--- src/rtl/fifo_umbral_param_pkg.sv ---
// Shared defaults, per-cycle operation decode and pause hysteresis decision
// for the threshold FIFO.
package fifo_umbral_param_pkg;

    localparam int unsigned DEF_BITNUMBER = 8;
    localparam int unsigned DEF_LENGTH    = 8;

    typedef struct packed {
        logic rd_acc;
        logic wr_acc;
        logic overflow;
        logic underflow;
    } fifo_op_t;

    typedef enum logic [1:0] {
        PAUSE_HOLD = 2'd0,
        PAUSE_SET  = 2'd1,
        PAUSE_CLR  = 2'd2
    } pause_act_t;

    // A write may land on a full FIFO only when a read frees a slot in the same cycle;
    // a read+write on an empty FIFO is a plain write, not an underflow.
    function automatic fifo_op_t decode_op(input logic wr, input logic rd,
                                           input logic full, input logic empty);
        fifo_op_t op;
        op.rd_acc    = rd && !empty;
        op.wr_acc    = wr && (!full || op.rd_acc);
        op.overflow  = wr && full && !op.rd_acc;
        op.underflow = rd && empty && !wr;
        return op;
    endfunction

    // Set wins over clear; a zero high threshold disables the set side.
    function automatic pause_act_t pause_decide(input int unsigned nxt,
                                                input int unsigned alto,
                                                input int unsigned bajo);
        if ((alto != 0) && (nxt >= alto))
            return PAUSE_SET;
        else if (nxt <= bajo)
            return PAUSE_CLR;
        else
            return PAUSE_HOLD;
    endfunction

endpackage

--- src/rtl/fifo_umbral_param_mem.sv ---
// Dual-port storage: synchronous write, registered synchronous read.
// Only the read register is reset; the array itself keeps its contents.
module fifo_umbral_param_mem #(
    parameter int unsigned W     = 8,
    parameter int unsigned DEPTH = 8,
    parameter int unsigned AW    = 3
) (
    input  logic          clk,
    input  logic          rst_n,
    input  logic          i_we,
    input  logic [AW-1:0] i_waddr,
    input  logic [W-1:0]  i_wdata,
    input  logic          i_re,
    input  logic [AW-1:0] i_raddr,
    output logic [W-1:0]  o_rdata
);

    logic [W-1:0] r_mem [DEPTH];

    always_ff @(posedge clk) begin
        if (i_we)
            r_mem[i_waddr] <= i_wdata;
    end

    // Same-address read+write (only possible when full) returns the old word.
    always_ff @(posedge clk or negedge rst_n) begin
        if (!rst_n)
            o_rdata <= '0;
        else if (i_re)
            o_rdata <= r_mem[i_raddr];
    end

endmodule

--- src/rtl/fifo_umbral_param.sv ---
// Parametrised synchronous FIFO with runtime thresholds, hysteretic pause
// backpressure, occupancy count and sticky over/underflow error.
module fifo_umbral_param
    import fifo_umbral_param_pkg::*;
#(
    parameter int unsigned BITNUMBER = DEF_BITNUMBER,
    parameter int unsigned LENGTH    = DEF_LENGTH
) (
    input  logic                          clk,
    input  logic                          reset,
    input  logic                          Fifo_wr,
    input  logic                          Fifo_rd,
    input  logic [BITNUMBER-1:0]          Fifo_Data_in,
    input  logic [$clog2(LENGTH):0]       Umbral_alto,
    input  logic [$clog2(LENGTH):0]       Umbral_bajo,
    output logic [BITNUMBER-1:0]          Fifo_Data_out,
    output logic                          Fifo_valid,
    output logic                          Fifo_full,
    output logic                          Fifo_empty,
    output logic                          almost_full,
    output logic                          almost_empty,
    output logic                          pause,
    output logic                          Fifo_error,
    output logic [$clog2(LENGTH):0]       Fifo_count
);

    localparam int unsigned ADDR = $clog2(LENGTH);
    localparam int unsigned CW   = ADDR + 1;

    logic [ADDR-1:0] r_wr_ptr;
    logic [ADDR-1:0] r_rd_ptr;
    logic [CW-1:0]   r_count;
    logic            r_valid;
    logic            r_pause;
    logic            r_error;

    fifo_op_t        w_op;
    logic [CW-1:0]   w_count_nxt;
    pause_act_t      w_pause_act;

    // Flags come straight from the registered count; thresholds are live inputs.
    assign Fifo_full    = (r_count == CW'(LENGTH));
    assign Fifo_empty   = (r_count == '0);
    assign almost_full  = (Umbral_alto != '0) && (r_count >= Umbral_alto);
    assign almost_empty = (r_count <= Umbral_bajo);
    assign Fifo_count   = r_count;
    assign Fifo_valid   = r_valid;
    assign pause        = r_pause;
    assign Fifo_error   = r_error;

    always_comb begin
        w_op        = decode_op(Fifo_wr, Fifo_rd, Fifo_full, Fifo_empty);
        w_count_nxt = r_count;
        if (w_op.wr_acc && !w_op.rd_acc)
            w_count_nxt = r_count + CW'(1);
        else if (w_op.rd_acc && !w_op.wr_acc)
            w_count_nxt = r_count - CW'(1);
        w_pause_act = pause_decide(32'(w_count_nxt), 32'(Umbral_alto), 32'(Umbral_bajo));
    end

    always_ff @(posedge clk or negedge reset) begin
        if (!reset) begin
            r_wr_ptr <= '0;
            r_rd_ptr <= '0;
            r_count  <= '0;
            r_valid  <= 1'b0;
            r_pause  <= 1'b0;
            r_error  <= 1'b0;
        end else begin
            if (w_op.wr_acc)
                r_wr_ptr <= r_wr_ptr + ADDR'(1);
            if (w_op.rd_acc)
                r_rd_ptr <= r_rd_ptr + ADDR'(1);
            r_count <= w_count_nxt;
            r_valid <= w_op.rd_acc;
            if (w_op.overflow || w_op.underflow)
                r_error <= 1'b1;
            case (w_pause_act)
                PAUSE_SET: r_pause <= 1'b1;
                PAUSE_CLR: r_pause <= 1'b0;
                default:   r_pause <= r_pause;
            endcase
        end
    end

    fifo_umbral_param_mem #(
        .W     (BITNUMBER),
        .DEPTH (LENGTH),
        .AW    (ADDR)
    ) u_mem (
        .clk     (clk),
        .rst_n   (reset),
        .i_we    (w_op.wr_acc),
        .i_waddr (r_wr_ptr),
        .i_wdata (Fifo_Data_in),
        .i_re    (w_op.rd_acc),
        .i_raddr (r_rd_ptr),
        .o_rdata (Fifo_Data_out)
    );

endmodule

--- config.mk ---
export PLATFORM = asap7
export DESIGN_NAME = fifo_umbral_param
export DESIGN_NICKNAME = d
export VERILOG_FILES = /design/src/rtl/fifo_umbral_param_pkg.sv /design/src/rtl/fifo_umbral_param_mem.sv /design/src/rtl/fifo_umbral_param.sv
export SDC_FILE = /design/constraint.sdc
export NUM_CORES = 1
export LEC_CHECK = 0
export BUFFER_PORTS_ARGS = -buffer_cell BUFx4_ASAP7_75t_R
export CAP_MARGIN = 40
export CORE_MARGIN = 3
export CORE_UTILIZATION = 55
export CORNER = BC
export DETAILED_ROUTE_END_ITERATION = 8
export PLACE_DENSITY_LB_ADDON = 0.15
export SETUP_SLACK_MARGIN = 10.0
export SYNTH_ARGS = -nofsm -noshare
export SYNTH_HDL_FRONTEND = slang
export SYNTH_SLANG_ARGS = --single-unit
--- constraint.sdc ---
# times in ps, capacitances in fF
create_clock -name clk -period 270 [get_ports clk]
set_input_delay 13.5 -clock clk [delete_from_list [all_inputs] [get_ports clk]]
set_output_delay 13.5 -clock clk [all_outputs]
set_load 5 [all_outputs]
==> results by stage, run 1 <==
Yosys:
- The flip-flop and latch count after synthesis is 85.
- Each instance of the synthesized netlist takes up on average roughly 0.13 sq um.
- The number of synthesis warnings is 1.
- DFFHQNx1 takes more of the synthesized area than any other cell.
- Of all flip-flops after synthesis, the portion carrying an async set or reset was approximately 25%.
- The gate count of the mapped netlist is 501.
- The most used flip-flop cell after synthesis is DFFHQNx1.
- By count the netlist is led by AO21x1 (80), DFFHQNx1 (64), NOR2x1 (61).
- The post-synthesis cell type count is 36.
- Sorting the synthesized cells by area gives the leading types as DFFHQNx1 (29%), DFFASRHQNx1 (12%), AO21x1 (11%), NOR2x1 (8.3%), OA211x2 (6.1%).
- The share of the Yosys chip area taken by registers is 41.27%.
- The share of synthesized area in the top cell type comes to 28.93%.
- The library cell with the highest instance count after synthesis is AO21x1.
- The mapped netlist covers 64.52 sq um.

Power:
- The power dissipated by switching net loads is 1.069 mW.
- The cell leakage power is 42.78 nW.
- The total power is 2.868 mW.
- The internal power of the cells totals 1.799 mW.
- IR analysis of the VDD net gives a maximum drop of 21.98 mV.
- Per report_power, the clock group accounts for 10.6% of the total.
- The sequential power share is 38.5%.
- For this design the ratio of total power to cell area is approximately 39000 nW/um^2.
- The switching share of power is 37.27%.
- The part of the total power dissipated in combinational logic is 50.8%.

Global route:
- After global routing the overflow that remains totals 0.
- The first global-routing pass estimated a little over 2000 um of wire.
- The via count of the first global-routing pass is 4102.
- The maximum number of pins on one net before global-route repair is 68.
- Across every metal layer, demand over resource in global routing totals 5.487%.

Worst setup path:
- The startpoint kind of the worst setup timing path is a flip-flop.
- The depth of the worst register-to-register path is 7.
- The most frequent cell on the critical path is MAJx2.
- In this run the critical register-to-register path is captured at pause.
- Data on the critical path is required at its endpoint by 257 ps.
- In this run the register-to-register setup slack is ~22 ps.
- Along the worst path, the maximum fanout reaches 9.
- The worst setup path is of the reg -> out kind.
- The critical path goes through BUFx3 > MAJx2 > MAJx2 > MAJx2 > NOR2x1 > BUFx4.
- Data arrives at the worst endpoint at 236 ps.
- For this run, the slowest stage of the critical path takes between 60 and 70 ps.
- The origin of the critical flop-to-flop path is Fifo_count[3].
- The kind of end point of the critical path is a primary output.
- The critical-path cell with the highest stage delay is DFFASRHQNx1.

Final layout:
- In the final layout, the multi-input gates occupy ~32 sq um.
- The flip-flop and latch area is about 27 sq um.
- The final layout contains 600 nets.
- From synthesis to final layout, the design area changed by 13.61%.
- The finished layout holds 663 standard cells, fillers aside.
- 0 antenna diodes ended up in the layout.
- Cells with a size suffix above 1 make up 30.43% of the layout.
- The filler cell count is 626.

Routing:
- The number of search-and-repair iterations in the first detailed-routing pass is 4.
- The detailed router placed 4530 vias in this run.
- Dividing the detail-routed wire length by the instance count gives 1.976 um.
- The routed design has 1310 um of wire.
- The final antenna-violating net count is 0.
- The via density per instance is 6.833.
- For this block, the initial DRC count from the detailed router was 112.
- In the routed design, unresolved DRC markers number 0.

Floorplanning:
- The initial core utilization is around 57%.
- The core area is 113.7 sq um.
- The number of top-level pins is 39.
- The die area is around 280 sq um.
- The number of placement rows is 39.
- The die is 16.83 um tall.
- The floorplan step set the die width to 16.83 um.

Placed design:
- Port buffering added 38 buffers.
- The cell count after placement is 619.
- The routability congestion estimate from global placement is 0.5180.
- The total half-perimeter wirelength after legalization and detailed placement is 905.5 um.

Clocking:
- The clock input transition at the sequential cells of the worst setup and hold paths is roughly 21 ps.
- In this run the clock root is driven by a BUFx4.
- After clock tree synthesis, the repair step resized 0 gates.
- The CTS buffer count is 9.
- The insertion delay to the later sink of the worst-skew pair is roughly 48 ps.
- The number of buffers between clock root and the deepest sink is 2.
- TritonCTS built the clock tree.
- The number of levels in the clock H-tree is 3.
- The clock net sink count is 85.

Hold path:
- The worst hold path belongs to the class in -> async.

Outcome:
- The checks that failed: negative hold slack.
- The run finished, with violations left.

Timing:
- The number of setup violations in the final report is 0.
- The max-slew violation count is 0.
- For the finished layout, the period the worst path requires is 249.1 ps.
- After routing, the total negative slack on setup checks comes to 0 ps.
- The final count of hold timing violations is 1.
- The achievable frequency is 4.014 GHz.
- For the pin with the worst max-slew slack, the measured transition is 119.9 ps.
- For the final database, setup skew stands at between 3 and 4 ps.
- Of the available clock period, the critical path in the final layout requires 92.27%.
- The relative slew slack is 62.52%.
- Setup repair after global routing left no endpoint under its margin.
- The worst slack on hold paths is -1.178 ps.

Run:
- The tool flagged a number of max-cap violations equal to 0.
[critical path: cells and delay by family (launching register included)]
family | cells | cell delay [ps]
and+or+nand+nor | 1 | 7
adders and majority gates | 3 | 64
buffers and inverters | 2 | 51
DFF | 1 | 64
[final cells by class]
class,count,area share [%]
Clock buffer,11,1.731
Clock inverter,5,0.9548
Tap cell,78,3.103
Timing Repair Buffer,81,9.986
Tie cell,21,1.253
Multi-Input combinational cell,324,43.11
Inverter,58,3.541
Sequential cell,85,36.32
[state kept, by name (all words and copies together), names as in the netlist]
register / count
u_mem.o_rdata: 8
pause: 1
Fifo_valid: 1
Fifo_count: 4
r_rd_ptr: 3
r_wr_ptr: 3
u_mem.r_mem: 64
Fifo_error: 1
[cells by family after synthesis]
family,after synthesis,share of synthesized area (%)
simple gates,179,24.99
compound gates,133,21.27
buf+inv,91,9.695
flops,85,41.27
xor+xnor,6,1.492
fa+ha+maj,6,1.220
other cells,1,0.06780
[metrics by stage]
step	utilization, %	worst slack (ps)	instance area [sq um]
final	64.45	20.88	73.29
after detailed placement	60.90	32.75	69.26
after global routing	64.45	12.69	73.29
after CTS	64.32	20.14	73.15
after global placement	60.90	35.24	69.26
after floorplan	-	56.31	65.39
[how the worst max path moves through the flow]
stage	from	to	cells past startpoint
detailed placement	Fifo_count[0]	u_mem.r_mem[7][4]	5
CTS	Fifo_count[1]	almost_full	6
finish	Fifo_count[1]	almost_full	6
floorplan	Fifo_count[1]	pause	7
global route	Fifo_count[1]	almost_full	6
global placement	Fifo_count[2]	u_mem.r_mem[7][7]	5
[cell usage in the layout, fill, tap and decap left out, types with 2 or more instances in the layout]
master / instances
BUFx8: 2
OR3x1: 23
NOR2x1: 61
AO33x2: 2
BUFx2: 26
OAI21x1: 3
OA21x2: 3
OR2x2: 7
OA31x2: 2
XOR2x2: 2
NAND2x1: 37
MAJx2: 6
INVx2: 4
OA211x2: 34
DFFHQNx1: 64
INVx5: 2
INVx4: 2
AND4x1: 4
DFFASRHQNx1: 21
INVx1: 54
OR4x1: 3
AO221x1: 2
XNOR2x2: 4
TIEHIx1: 21
BUFx3: 16
AO21x1: 80
AOI21x1: 2
BUFx4: 47
AND2x4: 2
AND3x1: 28
AND2x2: 11
[power by group through the flow]
| stage | logic [mW] | clock network (mW) | registers, mW |
|---|---|---|---|
| finish | 1.46 | 0.304 | 1.11 |
| global route | 1.53 | 0.317 | 1.12 |
| CTS | 1.46 | 0.306 | 1.11 |
| detailed placement | 1.42 | 0 | 1.13 |
| global placement | 1.41 | 0 | 1.13 |
| floorplan | 1.29 | 0 | 1.09 |
[metal layers]
metal / vias to the layer above / global-route usage [%] / routed length [um]
M2: 2458 / 13.04 / 523
M5: 0 / 1.033 / 31
M4: 28 / 1.581 / 118
M1: 1812 / - / -
M6: 0 / 0 / 0
M7: - / 0 / 0
M3: 232 / 10.83 / 637
[repair_timing]
| action | in CTS | in global routing |
|---|---|---|
| setup buffers | 2 | 0 |
| setup endpoints to repair | 1 | 0 |
| endpoints found under the hold margin | 86 | 6 |
| hold buffers | 24 | 2 |
No activity file was read; power rests on OpenSTA's default activity.
==> run 2, diff against run 1 <==
CORE_UTILIZATION = 30   (was 55)
==> results by stage, run 2 (synthesis gave the netlist of run 1 again) <==
Placed design:
- The quantity of I/O buffers inserted on ports was 38 (unchanged).
- The total half-perimeter wirelength after legalization and detailed placement came to 1028 um (was 905.5 um).
- The routability congestion estimate from global placement is 0.5441 (was 0.5180).

Clocking:
- The clock net sink count was 85 (unchanged).
- The insertion delay to the later sink of the worst-skew pair is 49 ps (was 48 ps).
- The clock input transition at the sequential cells of the worst setup and hold paths came to 20 ps (was 21 ps).
- The root buffer cell is BUFx4 (unchanged).
- The post-cts repair resize count was 0 (unchanged).
- The number of levels in the clock H-tree came to 3 (unchanged).
- The TritonCTS clock tree is built (unchanged).
- The CTS buffer count is 9 (unchanged).
- The number of buffers between clock root and the deepest sink is 2 (unchanged).

Routing:
- The post-route M2 wirelength was 619 um (was 523 um).
- The via density per instance is 6.470 (was 6.833).
- The highest layer used for signal routing is M5 (unchanged).
- The wire length per cell after detailed routing is 2.105 um (was 1.976 um).
- The total via count in the routed design is 4490 (was 4530).
- The length of routed M3 wiring came to 705 um (was 637 um).
- The final antenna-violating net count is 0 (unchanged).
- The DRC violation count after routing came to 0 (unchanged).
- The iteration-0 DRC count of the detailed router came to 105 (was 112).
- The number of search-and-repair iterations in the first detailed-routing pass was 4 (unchanged).
- The aggregate routed wire length was 1461 um (was 1310 um).
- The total length of routed M4 wires is 84 um (was 118 um).

Timing:
- The final period demand of the worst path was 245.6 ps (was 249.1 ps).
- The period utilization was 90.98% (was 92.27%).
- The clock tree skew after final layout is 3.008 ps (was 3.385 ps).
- The slew at the pin with the worst max-slew slack was 100.7 ps (was 119.9 ps).
- The relative slew slack is 68.55% (was 62.52%).
- The worst slack on hold paths is 3.605 ps (was -1.178 ps).
- The achievable frequency is 4.071 GHz (was 4.014 GHz).
- Setup repair after global routing missed its margin: false (unchanged).
- The number of setup violations in the final report is 0 (unchanged).
- The setup TNS came to 0 ps (unchanged).
- The final count of hold timing violations came to 0 (was 1).
- The max-slew violation count came to 0 (unchanged).

Final layout:
- The total number of nets in the final design is 603 (was 600).
- The antenna diode count was 0 (unchanged).
- The ratio of cells with drive above 1 in the final layout is 30.61% (was 30.43%).
- The most common library cell in the layout ignoring fill and taps is AO21x1 (unchanged).
- The flip-flop count of the largest register, all copies and words added is 64 (unchanged).
- The synthesis-to-layout area growth is 15.19% (was 13.61%).
- Commonest non-fill, non-tap cells in the layout: AO21x1 (80), DFFHQNx1 (64), NOR2x1 (61) (unchanged).
- The register with the highest flop count is u_mem.r_mem (unchanged).
- The core occupancy in the finished layout is 35.49% (was 64.45%).

Floorplanning:
- The die area came to 427.0 sq um (was 283.2 sq um).
- The core area came to 209.4 sq um (was 113.7 sq um).
- The die outline width is 20.66 um (was 16.83 um).
- The number of placement rows came to 53 (was 39).
- The number of top-level pins is 39 (unchanged).
- The initial core utilization was 30.81% (was 56.73%).
- The y dimension of the die came to 20.66 um (was 16.83 um).

Outcome:
- Status: finished, final reports clean (was finished, violations left).

Global route:
- The first-pass GRT wire length is 2239 um (was 2062 um).
- The via count of the first global-routing pass is 4087 (was 4102).
- The maximum number of pins on one net before global-route repair was 22 (was 68).
- The total global routing track utilization is 4.124% (was 5.487%).
- The residual overflow from global routing is 0 (unchanged).

Hold path:
- The class of the worst hold path is in -> reg (was in -> async).

Worst setup path:
- The sum of buffers and inverters on the critical path is 2 (unchanged).
- The delay of the slowest cell on the worst path came to 63 ps (was 64 ps).
- The family with the most delay on the worst path is simple AND/OR/NAND/NOR gates (was flip-flops).
- The critical-path cell with the highest stage delay is DFFASRHQNx1 (unchanged).
- The start-to-end type of the worst setup path is reg -> reg (was reg -> out).
- The arrival time at the worst endpoint is 282 ps (was 236 ps).
- The largest fanout on the critical path is 7 (was 9).
- The kind of end point of the critical path is a flip-flop (was primary output).
- The required time of the worst setup path came to 307 ps (was 257 ps).
- The most frequent cell on the critical path was AND2x2 (was MAJx2).
- The startpoint kind of the worst setup timing path was a flip-flop (unchanged).
- Critical path cell sequence: BUFx3 > AND2x2 > OR4x1 > AND2x2 > AO33x2 > OA211x2 > OAI22x1 > BUFx2 (was BUFx3 > MAJx2 > MAJx2 > MAJx2 > NOR2x1 > BUFx4).

Power:
- The power per cell area was 38880 nW/um^2 (was 39120 nW/um^2).
- The cell leakage power was 43.18 nW (was 42.78 nW).
- The total power is 2.890 mW (was 2.868 mW).
- The worst supply voltage drop on vdd is 6.643 mV (was 21.98 mV).

Run:
- The number of maximum-capacitance violations is 0 (unchanged).
-- run 2: cell count changes in the layout (fill, tap and decap cells not counted), moves of 2 or more --
cell	before	now
BUFx8	2	0
BUFx4f	0	2
BUFx6f	1	4
INVx4	2	0
INVx5	2	0
-- run 2: final timing paths --
kind	start	slack [ps]	endpoint	cells after the start
max in group asynchronous	reset	241	u_mem.o_rdata[0]	4
min in group asynchronous	reset	7	Fifo_error	4
min	Fifo_wr	4	Fifo_error	4
max	Fifo_count[2]	24	pause	8
min reg2reg	Fifo_error	38	Fifo_error	1
max reg2reg	Fifo_count[2]	24	pause	8
-- run 2: per-layer routing --
metal | track usage (%) | vias to the layer above
M1 | - | 1818
M6 | 0 | 0
M2 | 9.132 | 2479
M7 | 0 | -
M4 | 1.482 | 35
M5 | 1.194 | 0
M3 | 8.188 | 158
-- run 2: through the flow --
stage / instance area (sq um) / setup WS [ps] / instances
global route: 74.31 / 19.40 / 694
CTS: 74.31 / 25.10 / 694
global placement: 70.60 / 43.25 / 651
floorplan: 65.39 / 56.31 / 521
detailed placement: 70.60 / 41.62 / 651
finish: 74.31 / 24.35 / 694
-- run 2: timing repair --
action                                  CTS  global route
endpoints found under the setup margin    2             0
setup buffers                             1             0
hold buffers                             26             0
endpoints found under the hold margin    86             0
-- run 2: tightest hold or removal path, cell delays in order --
cell	delay, ps
BUFx4	23
AND3x1	16
AOI21x1	6
OAI21x1	7
-- run 2: where the power goes --
group | total, mW | leakage [nW] | switching, mW | internal (mW)
Combinational | 1.48 | 29.4 | 0.695 | 0.784
Clock | 0.307 | 1.35 | 0.168 | 0.139
Sequential | 1.10 | 12.4 | 0.202 | 0.901
Total | 2.89 | 43.2 | 1.06 | 1.82
-- run 2: cell type report --
type	count	area [sq um]
tie	21	0.9185
inverter	58	2.595
multi-input combinational	324	31.59
clock buffer	13	1.502
clock inverter	3	0.2333
sequential	85	26.62
tap	106	3.091
timing repair buffer	84	7.757
fill	1019	135.1
==> run 3, diff against run 2 <==
==> constraint.sdc (replaced) <==
# times in ps, capacitances in fF
create_clock -name clk -period 270 [get_ports clk]
set_input_delay 54 -clock clk [delete_from_list [all_inputs] [get_ports clk]]
set_output_delay 54 -clock clk [all_outputs]
set_load 5 [all_outputs]
==> results by stage, run 3 (synthesis gave the netlist of run 1 again) <==
Outcome:
- Status: finished, final reports clean (unchanged).

Clocking:
- The TritonCTS clock tree is built (unchanged).
- The insertion delay to the later sink of the worst-skew pair is 49 ps (about the same).
- The clock net sink count was 85 (unchanged).
- The root buffer cell is BUFx4 (unchanged).
- The CTS buffer count is 9 (unchanged).
- The number of levels in the clock H-tree came to 3 (unchanged).
- The number of buffers between clock root and the deepest sink is 2 (unchanged).
- The clock input transition at the sequential cells of the worst setup and hold paths came to 22 ps (was 20 ps).
- The hold buffer count at cts is 0 (was 26).

Placed design:
- The total half-perimeter wirelength after legalization and detailed placement is 1008 um (was 1028 um).
- The routability congestion estimate from global placement was 0.5276 (was 0.5441).
- The placed standard-cell area was 70.77 sq um (was 70.60 sq um).
- The cell count after placement is 653 (was 651).
- The worst slack at placement came to 39.01 ps (was 41.62 ps).
- The quantity of I/O buffers inserted on ports is 38 (unchanged).

Worst setup path:
- The startpoint kind of the worst setup timing path is a flip-flop (unchanged).
- The delay of the slowest cell on the worst path is 45 ps (was 63 ps).
- The most frequent cell on the critical path is MAJx2 (was AND2x2).
- The arrival time at the worst endpoint is 204 ps (was 282 ps).
- The family with the most delay on the worst path is adder cells (was simple AND/OR/NAND/NOR gates).
- The start-to-end type of the worst setup path is reg -> out (was reg -> reg).
- The largest fanout on the critical path came to 4 (was 7).
- The sum of buffers and inverters on the critical path was 2 (unchanged).
- Critical path cell sequence: BUFx6f > AND2x4 > MAJx2 > MAJx2 > MAJx2 > NOR2x1 > BUFx6f (was BUFx3 > AND2x2 > OR4x1 > AND2x2 > AO33x2 > OA211x2 > OAI22x1 > BUFx2).
- The kind of end point of the critical path is a primary output (was flip-flop).
- The critical-path cell with the highest stage delay is DFFASRHQNx1 (unchanged).
- The required time of the worst setup path is 216 ps (was 307 ps).

Power:
- The cell leakage power is 42.92 nW (was 43.18 nW).
- The part of the total power dissipated in combinational logic is 51.8% (was 51.2%).
- The sequential power share is 37.2% (was 38.2%).
- The total power is 2.932 mW (was 2.890 mW).
- The power per cell area is 39980 nW/um^2 (was 38880 nW/um^2).
- The clock network power share is 11.0% (was 10.6%).
- The worst supply voltage drop on vdd is 5.709 mV (was 6.643 mV).
- The switching share of power came to 36.70% (was 36.85%).
- The power dissipated by switching net loads is 1.076 mW (was 1.065 mW).
- The internal power contribution is 1.856 mW (was 1.825 mW).

Floorplanning:
- The core area is 209.4 sq um (unchanged).
- The y dimension of the die was 20.66 um (unchanged).
- The number of placement rows is 53 (unchanged).
- The die outline width is 20.66 um (unchanged).
- The die area is 427.0 sq um (unchanged).
- The number of top-level pins is 39 (unchanged).
- The initial core utilization was 30.81% (unchanged).

Routing:
- The wire length per cell after detailed routing is 2.074 um (was 2.105 um).
- The DRC violation count after routing is 0 (unchanged).
- The number of search-and-repair iterations in the first detailed-routing pass was 4 (unchanged).
- The aggregate routed wire length was 1398 um (was 1461 um).
- The final antenna-violating net count is 0 (unchanged).
- The via density per instance came to 6.464 (was 6.470).
- The total via count in the routed design came to 4357 (was 4490).
- The iteration-0 DRC count of the detailed router is 110 (was 105).

Timing:
- The final worst slack came to 11.84 ps (was 24.35 ps).
- The period utilization came to 95.61% (was 90.98%).
- Setup repair after global routing missed its margin: true (was false).
- The worst slack on hold paths came to 7.070 ps (was 3.605 ps).
- The final period demand of the worst path came to 258.2 ps (was 245.6 ps).
- The max-slew violation count came to 0 (unchanged).
- The number of setup violations in the final report is 0 (unchanged).
- The achievable frequency is 3.874 GHz (was 4.071 GHz).
- The final count of hold timing violations is 0 (unchanged).
- The relative slew slack is 67.66% (was 68.55%).
- The clock tree skew after final layout was 4.108 ps (was 3.008 ps).
- The slew at the pin with the worst max-slew slack is 103.5 ps (was 100.7 ps).
- The setup TNS is 0 ps (unchanged).

Final layout:
- The antenna diode count is 0 (unchanged).
- The ratio of cells with drive above 1 in the final layout is 28.35% (was 30.61%).
- The core occupancy in the finished layout was 35.01% (was 35.49%).
- The count of non-filler cells in the finished layout is 674 (was 694).
- The flip-flop count of the largest register, all copies and words added is 64 (unchanged).
- The final instance area is 73.32 sq um (was 74.31 sq um).
- The most common library cell in the layout ignoring fill and taps is AO21x1 (unchanged).
- The register with the highest flop count is u_mem.r_mem (unchanged).
- The filler cell count is 1027 (was 1019).
- Commonest non-fill, non-tap cells in the layout: AO21x1 (80), DFFHQNx1 (64), NOR2x1 (61) (unchanged).
- The synthesis-to-layout area growth is 13.65% (was 15.19%).
- The total number of nets in the final design is 583 (was 603).

Global route:
- The first-pass GRT wire length is 2118 um (was 2239 um).
- The maximum number of pins on one net before global-route repair is 22 (unchanged).
- The residual overflow from global routing came to 0 (unchanged).
- The total global routing track utilization is 3.906% (was 4.124%).
- The via count of the first global-routing pass is 3858 (was 4087).

Run:
- The number of maximum-capacitance violations is 0 (unchanged).

Hold path:
- The class of the worst hold path is in -> async (was in -> reg).
==> run 3: cell count changes in the layout (fill, tap and decap cells not counted), sizes merged <==
cell	delta
INV	+2
BUF	-22
==> run 3: metal layers <==
layer,global-route usage (%),up-vias,wire [um]
M4,1.464,37,94
M1,-,1778,-
M5,1.194,0,51
M7,0,-,0
M6,0,0,0
M3,7.326,166,649
M2,9.043,2376,602
==> run 3: area by class of cell <==
type / count / area (sq um) / share of cell area (%)
Clock buffer: 11 / 1.473 / 2.008
Inverter: 58 / 2.595 / 3.539
Multi-Input combinational cell: 324 / 31.65 / 43.17
Sequential cell: 85 / 26.62 / 36.31
Clock inverter: 5 / 0.3791 / 0.5170
Tie cell: 21 / 0.9185 / 1.253
Timing Repair Buffer: 64 / 6.590 / 8.988
Tap cell: 106 / 3.091 / 4.216
==> run 3: worst reg2reg max path, delay by kind of cell, from the launching register on <==
| kind | cells | stage delay [ps] |
|---|---|---|
| simple gates | 3 | 95 |
| compound gates | 2 | 51 |
| flops | 1 | 49 |
| buf+inv | 2 | 34 |
==> run 3: power groups by stage <==
stage / registers [mW] / logic [mW] / clock network, mW
2_1_floorplan: 1.09 / 1.29 / 0
3_3_place_gp: 1.11 / 1.48 / 0
3_5_place_dp: 1.11 / 1.49 / 0
4_1_cts: 1.09 / 1.53 / 0.329
5_1_grt: 1.10 / 1.59 / 0.343
6_report: 1.09 / 1.52 / 0.323
==> run 3: worst paths after layout <==
check	from	end	slack (ps)	cells past startpoint
max	Fifo_count[0]	almost_full	12	7
min reg2reg	Fifo_error	Fifo_error	38	1
max reg2reg	Fifo_count[1]	u_mem.r_mem[7][0]	39	7
min	reset	Fifo_error	7	1
min in group clk	Umbral_bajo[3]	pause	27	3
max in group asynchronous	reset	u_mem.o_rdata[4]	246	1
==> run 3: repair_timing <==
item | CTS | global route
pin swaps | 2 | 6
resized for setup | 7 | 2
setup buffers | 4 | 1
hold endpoints to repair | 0 | 0
setup endpoints to repair | 2 | 2
cloned | 0 | 0
